**src/rtl/neuai_seg_pkg.sv**
```systemverilog
// Shared definitions for the BCD seconds counter:
// segment codes, blank code, FSM state type and a BCD clamp helper.
package neuai_seg_pkg;

    // Control FSM states; encodings are visible on o_state.
    typedef enum logic [1:0] {
        ST_IDLE  = 2'd0,
        ST_RUN   = 2'd1,
        ST_PAUSE = 2'd2,
        ST_DONE  = 2'd3
    } state_e;

    // Active-high segment codes, bit order p g f e d c b a (dp clear).
    localparam logic [7:0] SEG_CODE [0:9] = '{
        8'h3F, 8'h06, 8'h5B, 8'h4F, 8'h66,
        8'h6D, 8'h7D, 8'h07, 8'h7F, 8'h6F
    };

    // Active-high code of a dark digit (dp included).
    localparam logic [7:0] SEG_BLANK = 8'h00;

    // Saturate a nibble to a legal BCD digit.
    function automatic logic [3:0] bcd_clamp(input logic [3:0] d);
        return (d > 4'd9) ? 4'd9 : d;
    endfunction

endpackage

```
**src/rtl/neuai_seg7_enc.sv**
```systemverilog
// Combinational single-digit 7-segment encoder with blanking and dp.
// Output polarity is selected by SEG_ACT_LOW and applies after blanking.
module neuai_seg7_enc
    import neuai_seg_pkg::*;
#(
    parameter bit SEG_ACT_LOW = 1'b0
) (
    input  logic [3:0] bcd_i,
    input  logic       blank_i,
    input  logic       dp_i,
    output logic [7:0] seg_o
);

    logic [7:0] raw;

    // Look up the digit pattern, overlay dp, then apply output polarity.
    always_comb begin
        raw = SEG_BLANK;
        if (!blank_i) begin
            if (bcd_i <= 4'd9) begin
                raw = SEG_CODE[bcd_i];
            end
            raw[7] = dp_i;
        end
        seg_o = SEG_ACT_LOW ? ~raw : raw;
    end

endmodule

```
**src/rtl/neuai_bcd_seg_counter.sv**
```systemverilog
// N-digit BCD seconds counter with run/pause/done control, preset load,
// wrap-or-stop terminal handling and registered per-digit 7-seg outputs.
module neuai_bcd_seg_counter
    import neuai_seg_pkg::*;
#(
    parameter int unsigned N_DIGITS    = 2,
    parameter bit          WRAP_EN     = 1'b1,
    parameter bit          SEG_ACT_LOW = 1'b0,
    parameter bit          LZB_EN      = 1'b0
) (
    input  logic                    w_clk_1s,
    input  logic                    w_rst,
    input  logic                    i_start,
    input  logic                    i_pause,
    input  logic                    i_dir,
    input  logic                    i_load,
    input  logic [4*N_DIGITS-1:0]   i_load_bcd,
    output logic [4*N_DIGITS-1:0]   o_bcd,
    output logic [8*N_DIGITS-1:0]   o_seg,
    output logic                    o_tc,
    output logic [1:0]              o_state
);

    localparam int unsigned BW = 4 * N_DIGITS;
    localparam int unsigned SW = 8 * N_DIGITS;
    localparam logic [7:0]  BLANK_OUT = SEG_ACT_LOW ? ~SEG_BLANK : SEG_BLANK;

    state_e          state_q, state_d;
    logic [BW-1:0]   cnt_q, cnt_d;
    logic [BW-1:0]   preset_q, preset_d;
    logic            tc_q, tc_d;
    logic            hb_q, hb_d;
    logic [SW-1:0]   seg_q, seg_d;

    logic [BW-1:0]   load_cl;
    logic [BW-1:0]   cnt_up, cnt_dn, step_val;
    logic            all_nine, all_zero, term;
    logic [N_DIGITS-1:0] blank, dp;

    // Clamp each preset nibble to 0..9.
    always_comb begin
        load_cl = '0;
        for (int unsigned k = 0; k < N_DIGITS; k++) begin
            load_cl[4*k +: 4] = bcd_clamp(i_load_bcd[4*k +: 4]);
        end
    end

    // Ripple-carry increment and ripple-borrow decrement of the count,
    // plus terminal detection for both directions.
    always_comb begin : p_step
        logic       carry;
        logic       borrow;
        logic [3:0] dig;
        cnt_up   = '0;
        cnt_dn   = '0;
        all_nine = 1'b1;
        all_zero = 1'b1;
        carry    = 1'b1;
        borrow   = 1'b1;
        dig      = '0;
        for (int unsigned k = 0; k < N_DIGITS; k++) begin
            dig      = cnt_q[4*k +: 4];
            all_nine = all_nine & (dig == 4'd9);
            all_zero = all_zero & (dig == 4'd0);
            if (carry) begin
                if (dig == 4'd9) begin
                    cnt_up[4*k +: 4] = 4'd0;
                end else begin
                    cnt_up[4*k +: 4] = dig + 4'd1;
                    carry = 1'b0;
                end
            end else begin
                cnt_up[4*k +: 4] = dig;
            end
            if (borrow) begin
                if (dig == 4'd0) begin
                    cnt_dn[4*k +: 4] = 4'd9;
                end else begin
                    cnt_dn[4*k +: 4] = dig - 4'd1;
                    borrow = 1'b0;
                end
            end else begin
                cnt_dn[4*k +: 4] = dig;
            end
        end
        term     = i_dir ? all_nine : all_zero;
        step_val = i_dir ? cnt_up : cnt_dn;
    end

    // Control FSM and count/preset next-state; load outranks start,
    // start outranks pause.
    always_comb begin
        state_d  = state_q;
        cnt_d    = cnt_q;
        preset_d = preset_q;
        tc_d     = 1'b0;
        hb_d     = hb_q;
        case (state_q)
            ST_IDLE: begin
                if (i_load) begin
                    cnt_d    = load_cl;
                    preset_d = load_cl;
                end else if (i_start) begin
                    state_d = ST_RUN;
                end
            end
            ST_RUN: begin
                hb_d = ~hb_q;
                // Load is ignored here, so start is the top live request
                // and keeps the counter running even if pause is also high.
                if (i_start || !i_pause) begin
                    if (term) begin
                        tc_d = 1'b1;
                        if (WRAP_EN) begin
                            cnt_d = step_val;
                        end else begin
                            state_d = ST_DONE;
                        end
                    end else begin
                        cnt_d = step_val;
                    end
                end else begin
                    state_d = ST_PAUSE;
                end
            end
            ST_PAUSE: begin
                if (i_load) begin
                    cnt_d    = load_cl;
                    preset_d = load_cl;
                end else if (i_start) begin
                    state_d = ST_RUN;
                end
            end
            ST_DONE: begin
                if (i_load) begin
                    cnt_d    = load_cl;
                    preset_d = load_cl;
                    state_d  = ST_IDLE;
                end else if (i_start) begin
                    cnt_d   = preset_q;
                    state_d = ST_RUN;
                end
            end
            default: begin
                state_d = ST_IDLE;
            end
        endcase
    end

    // Leading-zero blanking and dp heartbeat, derived from next-state values
    // so the registered segments line up with the registered count.
    always_comb begin : p_decor
        logic            hz;
        logic            dz;
        int unsigned     k;
        blank = '0;
        dp    = '0;
        hz    = 1'b1;
        dz    = 1'b0;
        k     = 0;
        for (int unsigned i = 0; i < N_DIGITS; i++) begin
            k  = N_DIGITS - 1 - i;
            dz = (cnt_d[4*k +: 4] == 4'd0);
            if (LZB_EN && (k != 0) && hz && dz) begin
                blank[k] = 1'b1;
            end
            hz = hz & dz;
        end
        dp[0] = (state_d == ST_RUN) & hb_d;
    end

    for (genvar g = 0; g < N_DIGITS; g++) begin : g_enc
        neuai_seg7_enc #(
            .SEG_ACT_LOW (SEG_ACT_LOW)
        ) u_enc (
            .bcd_i   (cnt_d[4*g +: 4]),
            .blank_i (blank[g]),
            .dp_i    (dp[g]),
            .seg_o   (seg_d[8*g +: 8])
        );
    end

    // State, count, preset, pulse and segment registers.
    always_ff @(posedge w_clk_1s or negedge w_rst) begin
        if (!w_rst) begin
            state_q  <= ST_IDLE;
            cnt_q    <= '0;
            preset_q <= '0;
            tc_q     <= 1'b0;
            hb_q     <= 1'b0;
            seg_q    <= {N_DIGITS{BLANK_OUT}};
        end else begin
            state_q  <= state_d;
            cnt_q    <= cnt_d;
            preset_q <= preset_d;
            tc_q     <= tc_d;
            hb_q     <= hb_d;
            seg_q    <= seg_d;
        end
    end

    assign o_bcd   = cnt_q;
    assign o_seg   = seg_q;
    assign o_tc    = tc_q;
    assign o_state = state_q;

endmodule

```
**config.mk**
```make
export PLATFORM = ihp-sg13g2
export DESIGN_NAME = neuai_bcd_seg_counter
export DESIGN_NICKNAME = d
export VERILOG_FILES = /design/src/rtl/neuai_seg_pkg.sv /design/src/rtl/neuai_seg7_enc.sv /design/src/rtl/neuai_bcd_seg_counter.sv
export SDC_FILE = /design/constraint.sdc
export NUM_CORES = 1
export LEC_CHECK = 0
export BUFFER_PORTS_ARGS = -buffer_cell sg13g2_buf_2
export CELL_PAD_IN_SITES_DETAIL_PLACEMENT = 1
export CELL_PAD_IN_SITES_GLOBAL_PLACEMENT = 2
export CORE_MARGIN = 20
export CORE_UTILIZATION = 30
export CTS_BUF_LIST = sg13g2_buf_8 sg13g2_buf_16
export CTS_CLUSTER_SIZE = 7
export DETAILED_ROUTE_END_ITERATION = 12
export HOLD_SLACK_MARGIN = 0.15
export PLACE_DENSITY_LB_ADDON = 0.1
export SYNTH_ARGS = -nofsm -noshare
export SYNTH_HDL_FRONTEND = slang
export SYNTH_SLANG_ARGS = --single-unit
```
**constraint.sdc**
```tcl
create_clock -name w_clk_1s -period 1.31 [get_ports w_clk_1s]
set_input_delay 0.1965 -clock w_clk_1s [delete_from_list [all_inputs] [get_ports w_clk_1s]]
set_output_delay 0.1965 -clock w_clk_1s [all_outputs]
set_load 0.01 [all_outputs]
```
==> impl_table.tex, run 1 <==
\begin{tabular}{lr}
\hline
Metric & Value \\
\hline
\multicolumn{2}{l}{\textbf{Status}} \\
\quad Run status & finished with violations \\
\quad Violations in the final reports & negative setup slack \\
\multicolumn{2}{l}{\textbf{STA}} \\
\quad \# setup viols final & 15 \\
\quad Final critical delay including setup and external delays & between 1 and 1.5 ns \\
\quad Max-fanout violation count & 0 \\
\quad Count of endpoints failing hold in the final timing report & 0 \\
\quad Tightest Pin Transition & approximately 0.24 ns \\
\quad Normalized max-slew margin & 90.47\% \\
\quad Clock tree skew after final layout & slightly above 0.006 ns \\
\quad Max Slew Vio Count & 0 \\
\quad Setup slack after layout & -0.1490 ns \\
\quad Setup repair after global routing missed its margin & true \\
\quad Top achievable clock speed & between 0.6 and 0.7 GHz \\
\quad Portion of the clock cycle consumed by the worst path in the final layout & 111.4\% \\
\multicolumn{2}{l}{\textbf{Synth}} \\
\quad Sequential area share after synthesis & 42.08\% \\
\quad Area fraction of the dominant cell type after synthesis & a little over two fifths \\
\quad Ranking of synthesized cells by area & sg13g2\_dfrbpq\_1, sg13g2\_mux2\_1, sg13g2\_o21ai\_1, sg13g2\_nor2\_1, sg13g2\_a221oi\_1 \\
\quad Post-Syn Area per Cell & $\sim$16 µm² \\
\quad Ys flop type & sg13g2\_dfrbpq\_1 \\
\quad Yosys synthesis warning count & 1 \\
\quad Post-synthesis cell area & between 4000 and 5000 µm² \\
\quad Library cell with the largest summed area after synthesis & sg13g2\_dfrbpq\_1 \\
\quad Number of instances in the synthesized netlist & about 260 \\
\quad FF+latch count, synth & 35 \\
\quad Synth Net Count & about 280 \\
\quad Number of unique standard cell types used by synthesis & 35 \\
\multicolumn{2}{l}{\textbf{Floorplanning}} \\
\quad Number of well-tap cells placed & 0 \\
\quad Die area & between 20,000 and 25,000 µm² \\
\quad Number of ports placed on the die boundary & between 40 and 50 \\
\quad Core Footprint & 13,170 µm² \\
\quad Die Width & 156.6 µm \\
\quad Die span in y & 156.6 µm \\
\quad FP Rows & 30 \\
\quad Initial Util & 30.94\% \\
\multicolumn{2}{l}{\textbf{Layout}} \\
\quad Most common cell after layout, fill and taps aside & sg13g2\_buf\_1 \\
\quad Nets & roughly 430 \\
\quad Fraction of final layout cells with drive strength greater than 1 & between 20\% and 30\% \\
\quad Final Non-Filler Cells & around 430 \\
\quad Number of antenna repair diodes & 0 \\
\quad Highest-count cells in the layout ignoring fill and taps & sg13g2\_buf\_1, sg13g2\_buf\_2, sg13g2\_dfrbpq\_1 \\
\quad Layout overhead on the synthesized area & 40.20\% \\
\multicolumn{2}{l}{\textbf{Drt}} \\
\quad DR WL/cell & $\sim$26 µm \\
\quad Pre-antenna DRT Iters & 4 \\
\quad Antenna violation net count after detailed routing & 0 \\
\quad Post-detailed-routing wire length & $\sim$11,000 µm \\
\quad Drt first-iter violations & 93 \\
\quad Mean number of vias per cell & about 5.5 \\
\quad Vias post-DR & 2,342 \\
\quad Drc violations & 0 \\
\multicolumn{2}{l}{\textbf{Clock network}} \\
\quad \# clock sinks & 35 \\
\quad CTS max path bufs & 2 \\
\quad H-tree lvl count & 3 \\
\quad Cell at the root of the clock tree & sg13g2\_buf\_8 \\
\quad Clk pin slew, worst setup/hold paths & 0.03 ns \\
\quad Clk Latency, worst-skew pair & between 0.15 and 0.2 ns \\
\quad Total CTS buffers & 9 \\
\quad Cts-stage hold buffer count & 0 \\
\quad TritonCTS clock tree & built \\
\multicolumn{2}{l}{\textbf{Placement}} \\
\quad Inst Count DP & 389 \\
\quad Setup slack after placement & -0.1980 ns \\
\quad HPWL after detailed placement & $\sim$8500 µm \\
\quad Port buffer count & 39 \\
\quad Routability-driven placement congestion ratio & just under 0.5 \\
\multicolumn{2}{l}{\textbf{Min path}} \\
\quad Hold/Removal Path Class & in2async \\
\multicolumn{2}{l}{\textbf{Critical path}} \\
\quad Startpoint type of the worst setup path & register \\
\quad Capturing element type of the critical path & register \\
\quad Type of the setup path with the least slack & reg2reg \\
\quad Required time reported for the critical path endpoint & approximately 1.3 ns \\
\quad Critical path fanouts, max & 5 \\
\quad Worst Path Arrival & about 1.5 ns \\
\multicolumn{2}{l}{\textbf{Power and ir drop}} \\
\quad Pwr Total & 5.211 mW \\
\quad Logic gate share of total power & a little over two fifths \\
\quad Sequential Power Share & 40.6\% \\
\quad P\_int & $\sim$3.6 mW \\
\quad Worst vdd rail ir drop & around 17 mV \\
\quad Leakage power figure & between 400 and 500 nW \\
\quad Switching part of the total & between 30\% and 40\% \\
\quad Relative contribution of the clock network to total power & about 17\% \\
\quad Power density over cell area & roughly 900 nW/µm² \\
\quad Net switching power figure & around 1.6 mW \\
\multicolumn{2}{l}{\textbf{Global route}} \\
\quad Via count of the first global-routing pass & 2,558 \\
\quad Pin count of the biggest net entering global routing & 9 \\
\quad Total gr overflow & 0 \\
\quad Initial antenna violation count & 0 \\
\quad Wire length of the first global-routing pass & 17,170 µm \\
\quad GRT Util Overall & under 10\% \\
\multicolumn{2}{l}{\textbf{Job}} \\
\quad Max-cap violations & 0 \\
\hline
\end{tabular}
-- cell usage after synthesis, types with 3 or more instances --
cell / number
sg13g2_inv_1: 16
sg13g2_o21ai_1: 22
sg13g2_dfrbpq_1: 35
sg13g2_or2_1: 3
sg13g2_nor2b_1: 5
sg13g2_nor4_1: 5
sg13g2_a21o_1: 8
sg13g2_xnor2_1: 6
sg13g2_nor3_1: 12
sg13g2_a21oi_1: 12
sg13g2_buf_1: 5
sg13g2_a22oi_1: 7
sg13g2_mux2_1: 18
sg13g2_buf_2: 9
sg13g2_nand2_1: 14
sg13g2_a221oi_1: 11
sg13g2_nand3_1: 6
sg13g2_nor2_1: 24
sg13g2_buf_4: 4
sg13g2_nand2b_1: 13
sg13g2_and2_1: 7
-- power groups by stage --
stage | sequential [mW] | combinational, mW | clock [mW]
global route | 2.15 | 2.46 | 0.929
CTS | 2.12 | 2.16 | 0.887
floorplan | 2.15 | 1.08 | 0
finish | 2.12 | 2.24 | 0.858
global placement | 2.13 | 1.88 | 0
detailed placement | 2.14 | 1.89 | 0
-- worst paths after layout --
check | from | to | slack, ns | depth (start not counted)
hold reg to reg | hb_q$_DFF_PN0_ | hb_q$_DFF_PN0_ | 0.29 | 1
setup reg to reg | o_bcd[2]$_DFF_PN0_ | o_seg[13]$_DFF_PN0_ | -0.15 | 9
min in group w_clk_1s | hb_q$_DFF_PN0_ | hb_q$_DFF_PN0_ | 0.29 | 1
hold / removal | w_rst | o_seg[2]$_DFF_PN0_ | 0.29 | 1
setup / recovery | o_bcd[2]$_DFF_PN0_ | o_seg[13]$_DFF_PN0_ | -0.15 | 9
max in group asynchronous | w_rst | o_state[0]$_DFF_PN0_ | 0.71 | 2
-- layout make-up --
cell class / count / area (µm²)
Inverter: 17 / 105.2
Sequential cell: 35 / 1722
Clock inverter: 7 / 38.10
Timing Repair Buffer: 167 / 1491
Clock buffer: 9 / 212.3
Fill cell: 966 / 7459
Multi-Input combinational cell: 189 / 2137
Tie cell: 1 / 7.258
-- sequential cells by signal (all words and copies together), names as in the netlist --
register and cells:
hb_q 1, o_seg 15, o_tc 1, o_state 2, o_bcd 8, preset_q 8
-- through the flow --
stage | area [µm²] | hold WS [ns] | setup TNS, ns | util [%]
floorplan | 4110 | 0.2623 | -0.1917 | -
global placement | 5060 | 0.2784 | -2.057 | 38.42
detailed placement | 5060 | 0.2844 | -2.320 | 38.42
CTS | 5612 | 0.2935 | -1.208 | 42.60
global route | 5714 | 0.3049 | -3.469 | 43.37
finish | 5714 | 0.2856 | -1.675 | 43.37
-- kinds of logic after synthesis --
group           Yosys count  synth area share [%]
mux                      19                 8.505
other cells               1                0.1781
buf+inv                  37                 7.792
flops                    35                 42.08
simple gates            102                 22.75
xor+xnor                  7                 2.493
compound gates           61                 16.20
-- per-layer routing --
metal / wire length, µm / track usage [%]
Metal4: 136 / 0
Metal2: 6206 / 16.64
Metal5: 0 / 0
Metal3: 4654 / 9.528
-- timing repair --
action / CTS / global route
pin swaps: 9 / 17
gates resized for setup: 32 / 18
setup endpoints to repair: 17 / 20
setup buffers: 17 / 7
-- worst max-delay path, stage by stage (launching register included) --
cell and delay [ns]:
sg13g2_dfrbpq_2 0.18, sg13g2_or2_1 0.15, sg13g2_nor4_2 0.12, sg13g2_buf_2 0.13, sg13g2_a221oi_1 0.09, sg13g2_a21o_1 0.13, sg13g2_a22oi_1 0.19, sg13g2_buf_2 0.16
sg13g2_inv_2 0.05, sg13g2_a221oi_1 0.13
Power figures use the tool's default switching activity.
==> inputs of run 2 (changes only) <==
- PLACE_DENSITY_LB_ADDON: 0.1 -> 0.12
==> impl_table.tex, run 2 (synthesis results as in run 1) <==
\begin{tabular}{lr}
\hline
Metric & Value \\
\hline
\multicolumn{2}{l}{\textbf{Layout}} \\
\quad Number of antenna repair diodes & 0 \\
\quad Most common cell after layout, fill and taps aside & sg13g2\_buf\_1 \\
\quad Nets & $\sim$430 \\
\quad Layout overhead on the synthesized area & 39.80\% \\
\quad Number of flip-flops in the largest register & 15 \\
\quad Final design instance area without fill & about 5700 µm² \\
\quad Highest-count cells in the layout ignoring fill and taps & sg13g2\_buf\_1, sg13g2\_buf\_2, sg13g2\_dfrbpq\_1 \\
\quad Fraction of final layout cells with drive strength greater than 1 & between 20\% and 30\% \\
\multicolumn{2}{l}{\textbf{STA}} \\
\quad \# setup viols final & 16 \\
\quad Count of endpoints failing hold in the final timing report & 0 \\
\quad Setup Total Neg Slack & -1.583 ns \\
\quad Clock tree skew after final layout & 0.003898 ns \\
\quad Worst hold slack after final layout & approximately 0.23 ns \\
\quad Top achievable clock speed & 0.6856 GHz \\
\quad Max Slew Vio Count & 0 \\
\quad Setup repair after global routing missed its margin & true \\
\quad Normalized max-slew margin & between 80 and 90\% \\
\quad Max-fanout violation count & 0 \\
\quad Setup slack after layout & -0.1487 ns \\
\quad Portion of the clock cycle consumed by the worst path in the final layout & 111.3\% \\
\quad Tightest Pin Transition & between 0.2 and 0.3 ns \\
\quad Final critical delay including setup and external delays & between 1 and 1.5 ns \\
\multicolumn{2}{l}{\textbf{Floorplanning}} \\
\quad Number of well-tap cells placed & 0 \\
\quad Initial Util & a little under a third \\
\quad FP Rows & 30 \\
\quad Die Width & 156.6 µm \\
\quad Die span in y & 156.6 µm \\
\quad Number of ports placed on the die boundary & between 40 and 50 \\
\quad Core Footprint & around 13,000 µm² \\
\quad Die area & about 25,000 µm² \\
\multicolumn{2}{l}{\textbf{Power and ir drop}} \\
\quad Leakage power figure & about 460 nW \\
\quad Worst vdd rail ir drop & slightly above 9 mV \\
\quad Power density over cell area & approximately 910 nW/µm² \\
\multicolumn{2}{l}{\textbf{Drt}} \\
\quad Drt first-iter violations & 91 \\
\quad Antenna violation net count after detailed routing & 0 \\
\quad Mean number of vias per cell & 5.558 \\
\quad Drc violations & 0 \\
\quad Pre-antenna DRT Iters & 4 \\
\quad DR WL/cell & roughly 25 µm \\
\quad Vias post-DR & between 2,000 and 2,500 \\
\quad Post-detailed-routing wire length & 10,680 µm \\
\multicolumn{2}{l}{\textbf{Global route}} \\
\quad GRT Util Overall & between 6 and 7\% \\
\quad Wire length of the first global-routing pass & between 15,000 and 20,000 µm \\
\quad Initial antenna violation count & 0 \\
\quad Via count of the first global-routing pass & between 2,000 and 3,000 \\
\quad Total gr overflow & 0 \\
\quad Pin count of the biggest net entering global routing & 9 \\
\multicolumn{2}{l}{\textbf{Critical path}} \\
\quad Worst Path Arrival & $\sim$1.5 ns \\
\quad Type of the setup path with the least slack & reg2reg \\
\quad Startpoint type of the worst setup path & register \\
\quad Capturing element type of the critical path & register \\
\quad FF-to-FF setup slack & -0.15 ns \\
\quad Required time reported for the critical path endpoint & $\sim$1.4 ns \\
\quad Critical path fanouts, max & 7 \\
\multicolumn{2}{l}{\textbf{Status}} \\
\quad Run status & finished with violations \\
\quad Violations in the final reports & negative setup slack \\
\multicolumn{2}{l}{\textbf{Clock network}} \\
\quad Clk pin slew, worst setup/hold paths & about 0.03 ns \\
\quad Total CTS buffers & 9 \\
\quad TritonCTS clock tree & built \\
\quad \# clock sinks & 35 \\
\quad CTS max path bufs & 2 \\
\quad Clk Latency, worst-skew pair & between 0.15 and 0.2 ns \\
\quad Cts-stage hold buffer count & 0 \\
\quad Cell at the root of the clock tree & sg13g2\_buf\_8 \\
\quad H-tree lvl count & 3 \\
\multicolumn{2}{l}{\textbf{Job}} \\
\quad Max-cap violations & 0 \\
\multicolumn{2}{l}{\textbf{Placement}} \\
\quad HPWL after detailed placement & roughly 8300 µm \\
\quad Dpl cell area & between 5000 and 6000 µm² \\
\quad Port buffer count & 39 \\
\quad Setup slack after placement & -0.1622 ns \\
\quad Routability-driven placement congestion ratio & about 0.5 \\
\multicolumn{2}{l}{\textbf{Min path}} \\
\quad Hold/Removal Path Class & in2async \\
\hline
\end{tabular}
## run 2: cell count changes in the layout (fill, tap and decap cells not counted), sizes merged
cell / before / now
inv: 24 / 22
## run 2: cell type report
class	instances	area, µm²
timing repair buffer	167	1511
clock inverter	5	27.22
clock buffer	9	212.3
sequential	35	1725
multi-input combinational	189	2101
inverter	17	112.5
fill	971	7475
tie	1	7.258
## run 2: worst max-delay path: stages (launching register included)
cell and delay (ns):
sg13g2_dfrbpq_2 0.20, sg13g2_or2_1 0.16, sg13g2_nor4_2 0.17, sg13g2_buf_1 0.12, sg13g2_o21ai_1 0.05, sg13g2_a21o_1 0.11, sg13g2_a22oi_1 0.14, sg13g2_buf_8 0.13
sg13g2_mux2_1 0.17, sg13g2_nor4_2 0.08
## run 2: repair_timing
| action | in CTS | in global routing |
|---|---|---|
| setup endpoints to repair | 15 | 20 |
| pin swaps | 13 | 16 |
| gates resized for setup | 20 | 17 |
| setup buffers | 19 | 5 |
## run 2: worst paths after layout
path,startpoint,end,cells past startpoint
worst max register to register,o_bcd[1]$_DFF_PN0_,o_seg[11]$_DFF_PN0_,9
worst min-delay path,w_rst,o_seg[5]$_DFF_PN0_,1
max in group asynchronous,w_rst,o_bcd[7]$_DFF_PN0_,3
min in group w_clk_1s,preset_q[6]$_DFFE_PN0P_,preset_q[6]$_DFFE_PN0P_,2
worst min register to register,preset_q[6]$_DFFE_PN0P_,preset_q[6]$_DFFE_PN0P_,2
worst max-delay path,o_bcd[1]$_DFF_PN0_,o_seg[11]$_DFF_PN0_,9
## run 2: per-stage QoR
stage / total power, mW / cells / util [%]
after floorplan: 3.237 / 262 / -
after CTS: 5.096 / 419 / 42.40
after global routing: 5.487 / 423 / 43.25
after global placement: 4.022 / 386 / 38.66
after detailed placement: 4.045 / 386 / 38.66
final: 5.160 / 423 / 43.25
## run 2: power breakdown
group          switching [mW]  internal [mW]  total [mW]
sequential              0.148           1.98        2.13
clock                   0.326          0.515       0.841
combinational            1.07           1.12        2.19
## run 2: per-layer routing
metal   vias to the layer above  wire length [µm]  GRT usage [%]
Metal1                     1267                 -              -
Metal3                       17              4717          9.702
Metal2                     1067              5865          15.40
Metal4                        0                97              0
Metal5                        -                 0              0
==> inputs of run 3 (changes only) <==
- CORE_UTILIZATION: 30 -> 33
==> impl_table.tex, run 3 (synthesis results as in run 1) <==
\begin{tabular}{lr}
\hline
Metric & Value \\
\hline
\multicolumn{2}{l}{\textbf{Status}} \\
\quad Run status & finished with violations \\
\quad Violations in the final reports & negative setup slack \\
\multicolumn{2}{l}{\textbf{Layout}} \\
\quad Number of flip-flops in the largest register & 15 \\
\quad Utilization after layout & a little under half \\
\quad Fraction of final layout cells with drive strength greater than 1 & roughly a quarter \\
\quad Number of antenna repair diodes & 0 \\
\quad Most common cell after layout, fill and taps aside & sg13g2\_buf\_1 \\
\quad Filler cell count in the final layout & between 800 and 900 \\
\quad Highest-count cells in the layout ignoring fill and taps & sg13g2\_buf\_1, sg13g2\_buf\_2, sg13g2\_dfrbpq\_1 \\
\quad Final Non-Filler Cells & $\sim$430 \\
\quad Layout overhead on the synthesized area & 37.62\% \\
\quad Nets & approximately 440 \\
\multicolumn{2}{l}{\textbf{Global route}} \\
\quad Total gr overflow & 0 \\
\quad Wire length of the first global-routing pass & about 17,000 µm \\
\quad Via count of the first global-routing pass & around 2,600 \\
\quad GRT Util Overall & 6.604\% \\
\quad Initial antenna violation count & 0 \\
\quad Pin count of the biggest net entering global routing & 9 \\
\multicolumn{2}{l}{\textbf{Critical path}} \\
\quad Type of the setup path with the least slack & reg2reg \\
\quad Worst Path Arrival & 1.48 ns \\
\quad Required time reported for the critical path endpoint & approximately 1.3 ns \\
\quad Capturing element type of the critical path & register \\
\quad Critical path fanouts, max & 8 \\
\quad Startpoint type of the worst setup path & register \\
\multicolumn{2}{l}{\textbf{Floorplanning}} \\
\quad Die area & around 23,000 µm² \\
\quad Number of well-tap cells placed & 0 \\
\quad Die span in y & between 150 and 200 µm \\
\quad FP Rows & 28 \\
\quad Core Footprint & about 12,000 µm² \\
\quad Die Width & about 150 µm \\
\quad Number of ports placed on the die boundary & around 40 \\
\quad Initial Util & 34.72\% \\
\multicolumn{2}{l}{\textbf{Power and ir drop}} \\
\quad Leakage power figure & 371.9 nW \\
\quad Power density over cell area & between 900 and 1000 nW/µm² \\
\quad Logic gate share of total power & between 40\% and 50\% \\
\quad P\_int & around 3.5 mW \\
\quad Worst vdd rail ir drop & $\sim$10 mV \\
\quad Pwr Total & slightly above 5 mW \\
\quad Sequential Power Share & 41.8\% \\
\quad Net switching power figure & about 1.5 mW \\
\quad Relative contribution of the clock network to total power & around 17\% \\
\quad Switching part of the total & between 30\% and 40\% \\
\multicolumn{2}{l}{\textbf{Drt}} \\
\quad Drt first-iter violations & approximately 110 \\
\quad Topmost layer with routed signal wires & Metal4 \\
\quad Pre-antenna DRT Iters & 4 \\
\quad Metal3 wire len & about 4700 µm \\
\quad Drc violations & 0 \\
\quad DR WL/cell & 24.60 µm \\
\quad Antenna violation net count after detailed routing & 0 \\
\quad Mean number of vias per cell & around 5.5 \\
\quad Vias post-DR & about 2,400 \\
\quad Metal2 Routed Length & $\sim$5700 µm \\
\quad Wire length on Metal4 & 168 µm \\
\quad Post-detailed-routing wire length & between 10,000 and 15,000 µm \\
\multicolumn{2}{l}{\textbf{STA}} \\
\quad Max Slew Vio Count & 0 \\
\quad Top achievable clock speed & 0.6889 GHz \\
\quad Tightest Pin Transition & $\sim$0.25 ns \\
\quad Normalized max-slew margin & around nine tenths \\
\quad Setup repair after global routing missed its margin & true \\
\quad Final critical delay including setup and external delays & $\sim$1.5 ns \\
\quad Portion of the clock cycle consumed by the worst path in the final layout & 110.8\% \\
\quad Setup Total Neg Slack & -1.164 ns \\
\quad Max-fanout violation count & 0 \\
\quad \# setup viols final & 14 \\
\quad Clock tree skew after final layout & $\sim$0.0048 ns \\
\quad Count of endpoints failing hold in the final timing report & 0 \\
\quad Setup slack after layout & -0.1415 ns \\
\multicolumn{2}{l}{\textbf{Placement}} \\
\quad Port buffer count & 39 \\
\quad HPWL after detailed placement & a little over 8000 µm \\
\quad Routability-driven placement congestion ratio & between 0.5 and 0.6 \\
\quad Inst Count DP & about 390 \\
\quad Setup slack after placement & -0.1957 ns \\
\multicolumn{2}{l}{\textbf{Clock network}} \\
\quad Cell at the root of the clock tree & sg13g2\_buf\_8 \\
\quad Total CTS buffers & 9 \\
\quad Clk pin slew, worst setup/hold paths & 0.03 ns \\
\quad Cts-stage hold buffer count & 0 \\
\quad \# clock sinks & 35 \\
\quad TritonCTS clock tree & built \\
\quad CTS max path bufs & 2 \\
\quad H-tree lvl count & 3 \\
\quad Clk Latency, worst-skew pair & between 0.15 and 0.2 ns \\
\multicolumn{2}{l}{\textbf{Min path}} \\
\quad Hold/Removal Path Class & in2reg \\
\multicolumn{2}{l}{\textbf{Job}} \\
\quad Max-cap violations & 0 \\
\hline
\end{tabular}
run 3: cell types whose count changed in the layout (fill, tap and decap cells not counted), moves of 3 or more:
cell | previous run | this run
sg13g2_buf_8 | 20 | 12
sg13g2_buf_1 | 96 | 99
sg13g2_buf_2 | 58 | 65
sg13g2_inv_2 | 1 | 4
run 3: final timing paths:
path / start / endpoint / slack [ns] / depth (start not counted)
worst max register to register: o_bcd[3]$_DFF_PN0_ / o_seg[14]$_DFF_PN0_ / -0.14 / 9
worst max-delay path: o_bcd[3]$_DFF_PN0_ / o_seg[14]$_DFF_PN0_ / -0.14 / 9
worst min-delay path: i_load_bcd[5] / preset_q[5]$_DFFE_PN0P_ / 0.24 / 3
min in group asynchronous: w_rst / o_seg[0]$_DFF_PN0_ / 0.27 / 1
worst min register to register: preset_q[6]$_DFFE_PN0P_ / preset_q[6]$_DFFE_PN0P_ / 0.29 / 2
max in group asynchronous: w_rst / o_seg[5]$_DFF_PN0_ / 0.72 / 2
run 3: worst max-delay path, cell delays in order (launching register included):
cell and delay, ns:
sg13g2_dfrbpq_2 0.21, sg13g2_or3_1 0.16, sg13g2_a221oi_1 0.21, sg13g2_o21ai_1 0.10, sg13g2_a21oi_1 0.11, sg13g2_a22oi_1 0.12, sg13g2_buf_8 0.11, sg13g2_buf_2 0.08
sg13g2_and2_1 0.07, sg13g2_a221oi_1 0.14
run 3: routing by layer:
layer   up-vias  global-route usage [%]
Metal5        -                       0
Metal1     1269                       -
Metal3       24                   10.61
Metal2     1087                   16.46
Metal4        0                       0
run 3: layout make-up:
class                   count  area, µm²  area share (%)
repair buffers            171       1437           25.62
flip-flops and latches     35       1722           30.70
clock inverters             7      38.10          0.6794
multi-input cells         189       2092           37.30
inverters                  17      99.79           1.779
tie cells                   1      7.258          0.1294
clock buffers               9      212.3           3.785
run 3: per-stage QoR:
stage	cell area, µm²	hold WS (ns)
6_report	5608	0.2394
5_1_grt	5608	0.2431
4_1_cts	5479	0.2288
3_5_place_dp	5066	0.2865
3_3_place_gp	5066	0.2823
2_1_floorplan	4110	0.2623
run 3: power by group through the flow:
stage,Clock [mW],Sequential [mW],Combinational [mW]
after floorplan,0,2.15,1.08
after global placement,0,2.13,1.86
final,0.845,2.11,2.10
after global routing,0.918,2.14,2.32
after detailed placement,0,2.13,1.89
after CTS,0.868,2.13,2.01
run 3: repair_timing:
item | in CTS | in global routing
gates resized for setup | 13 | 11
setup buffers | 16 | 13
endpoints found under the setup margin | 15 | 17
pin swaps | 21 | 13
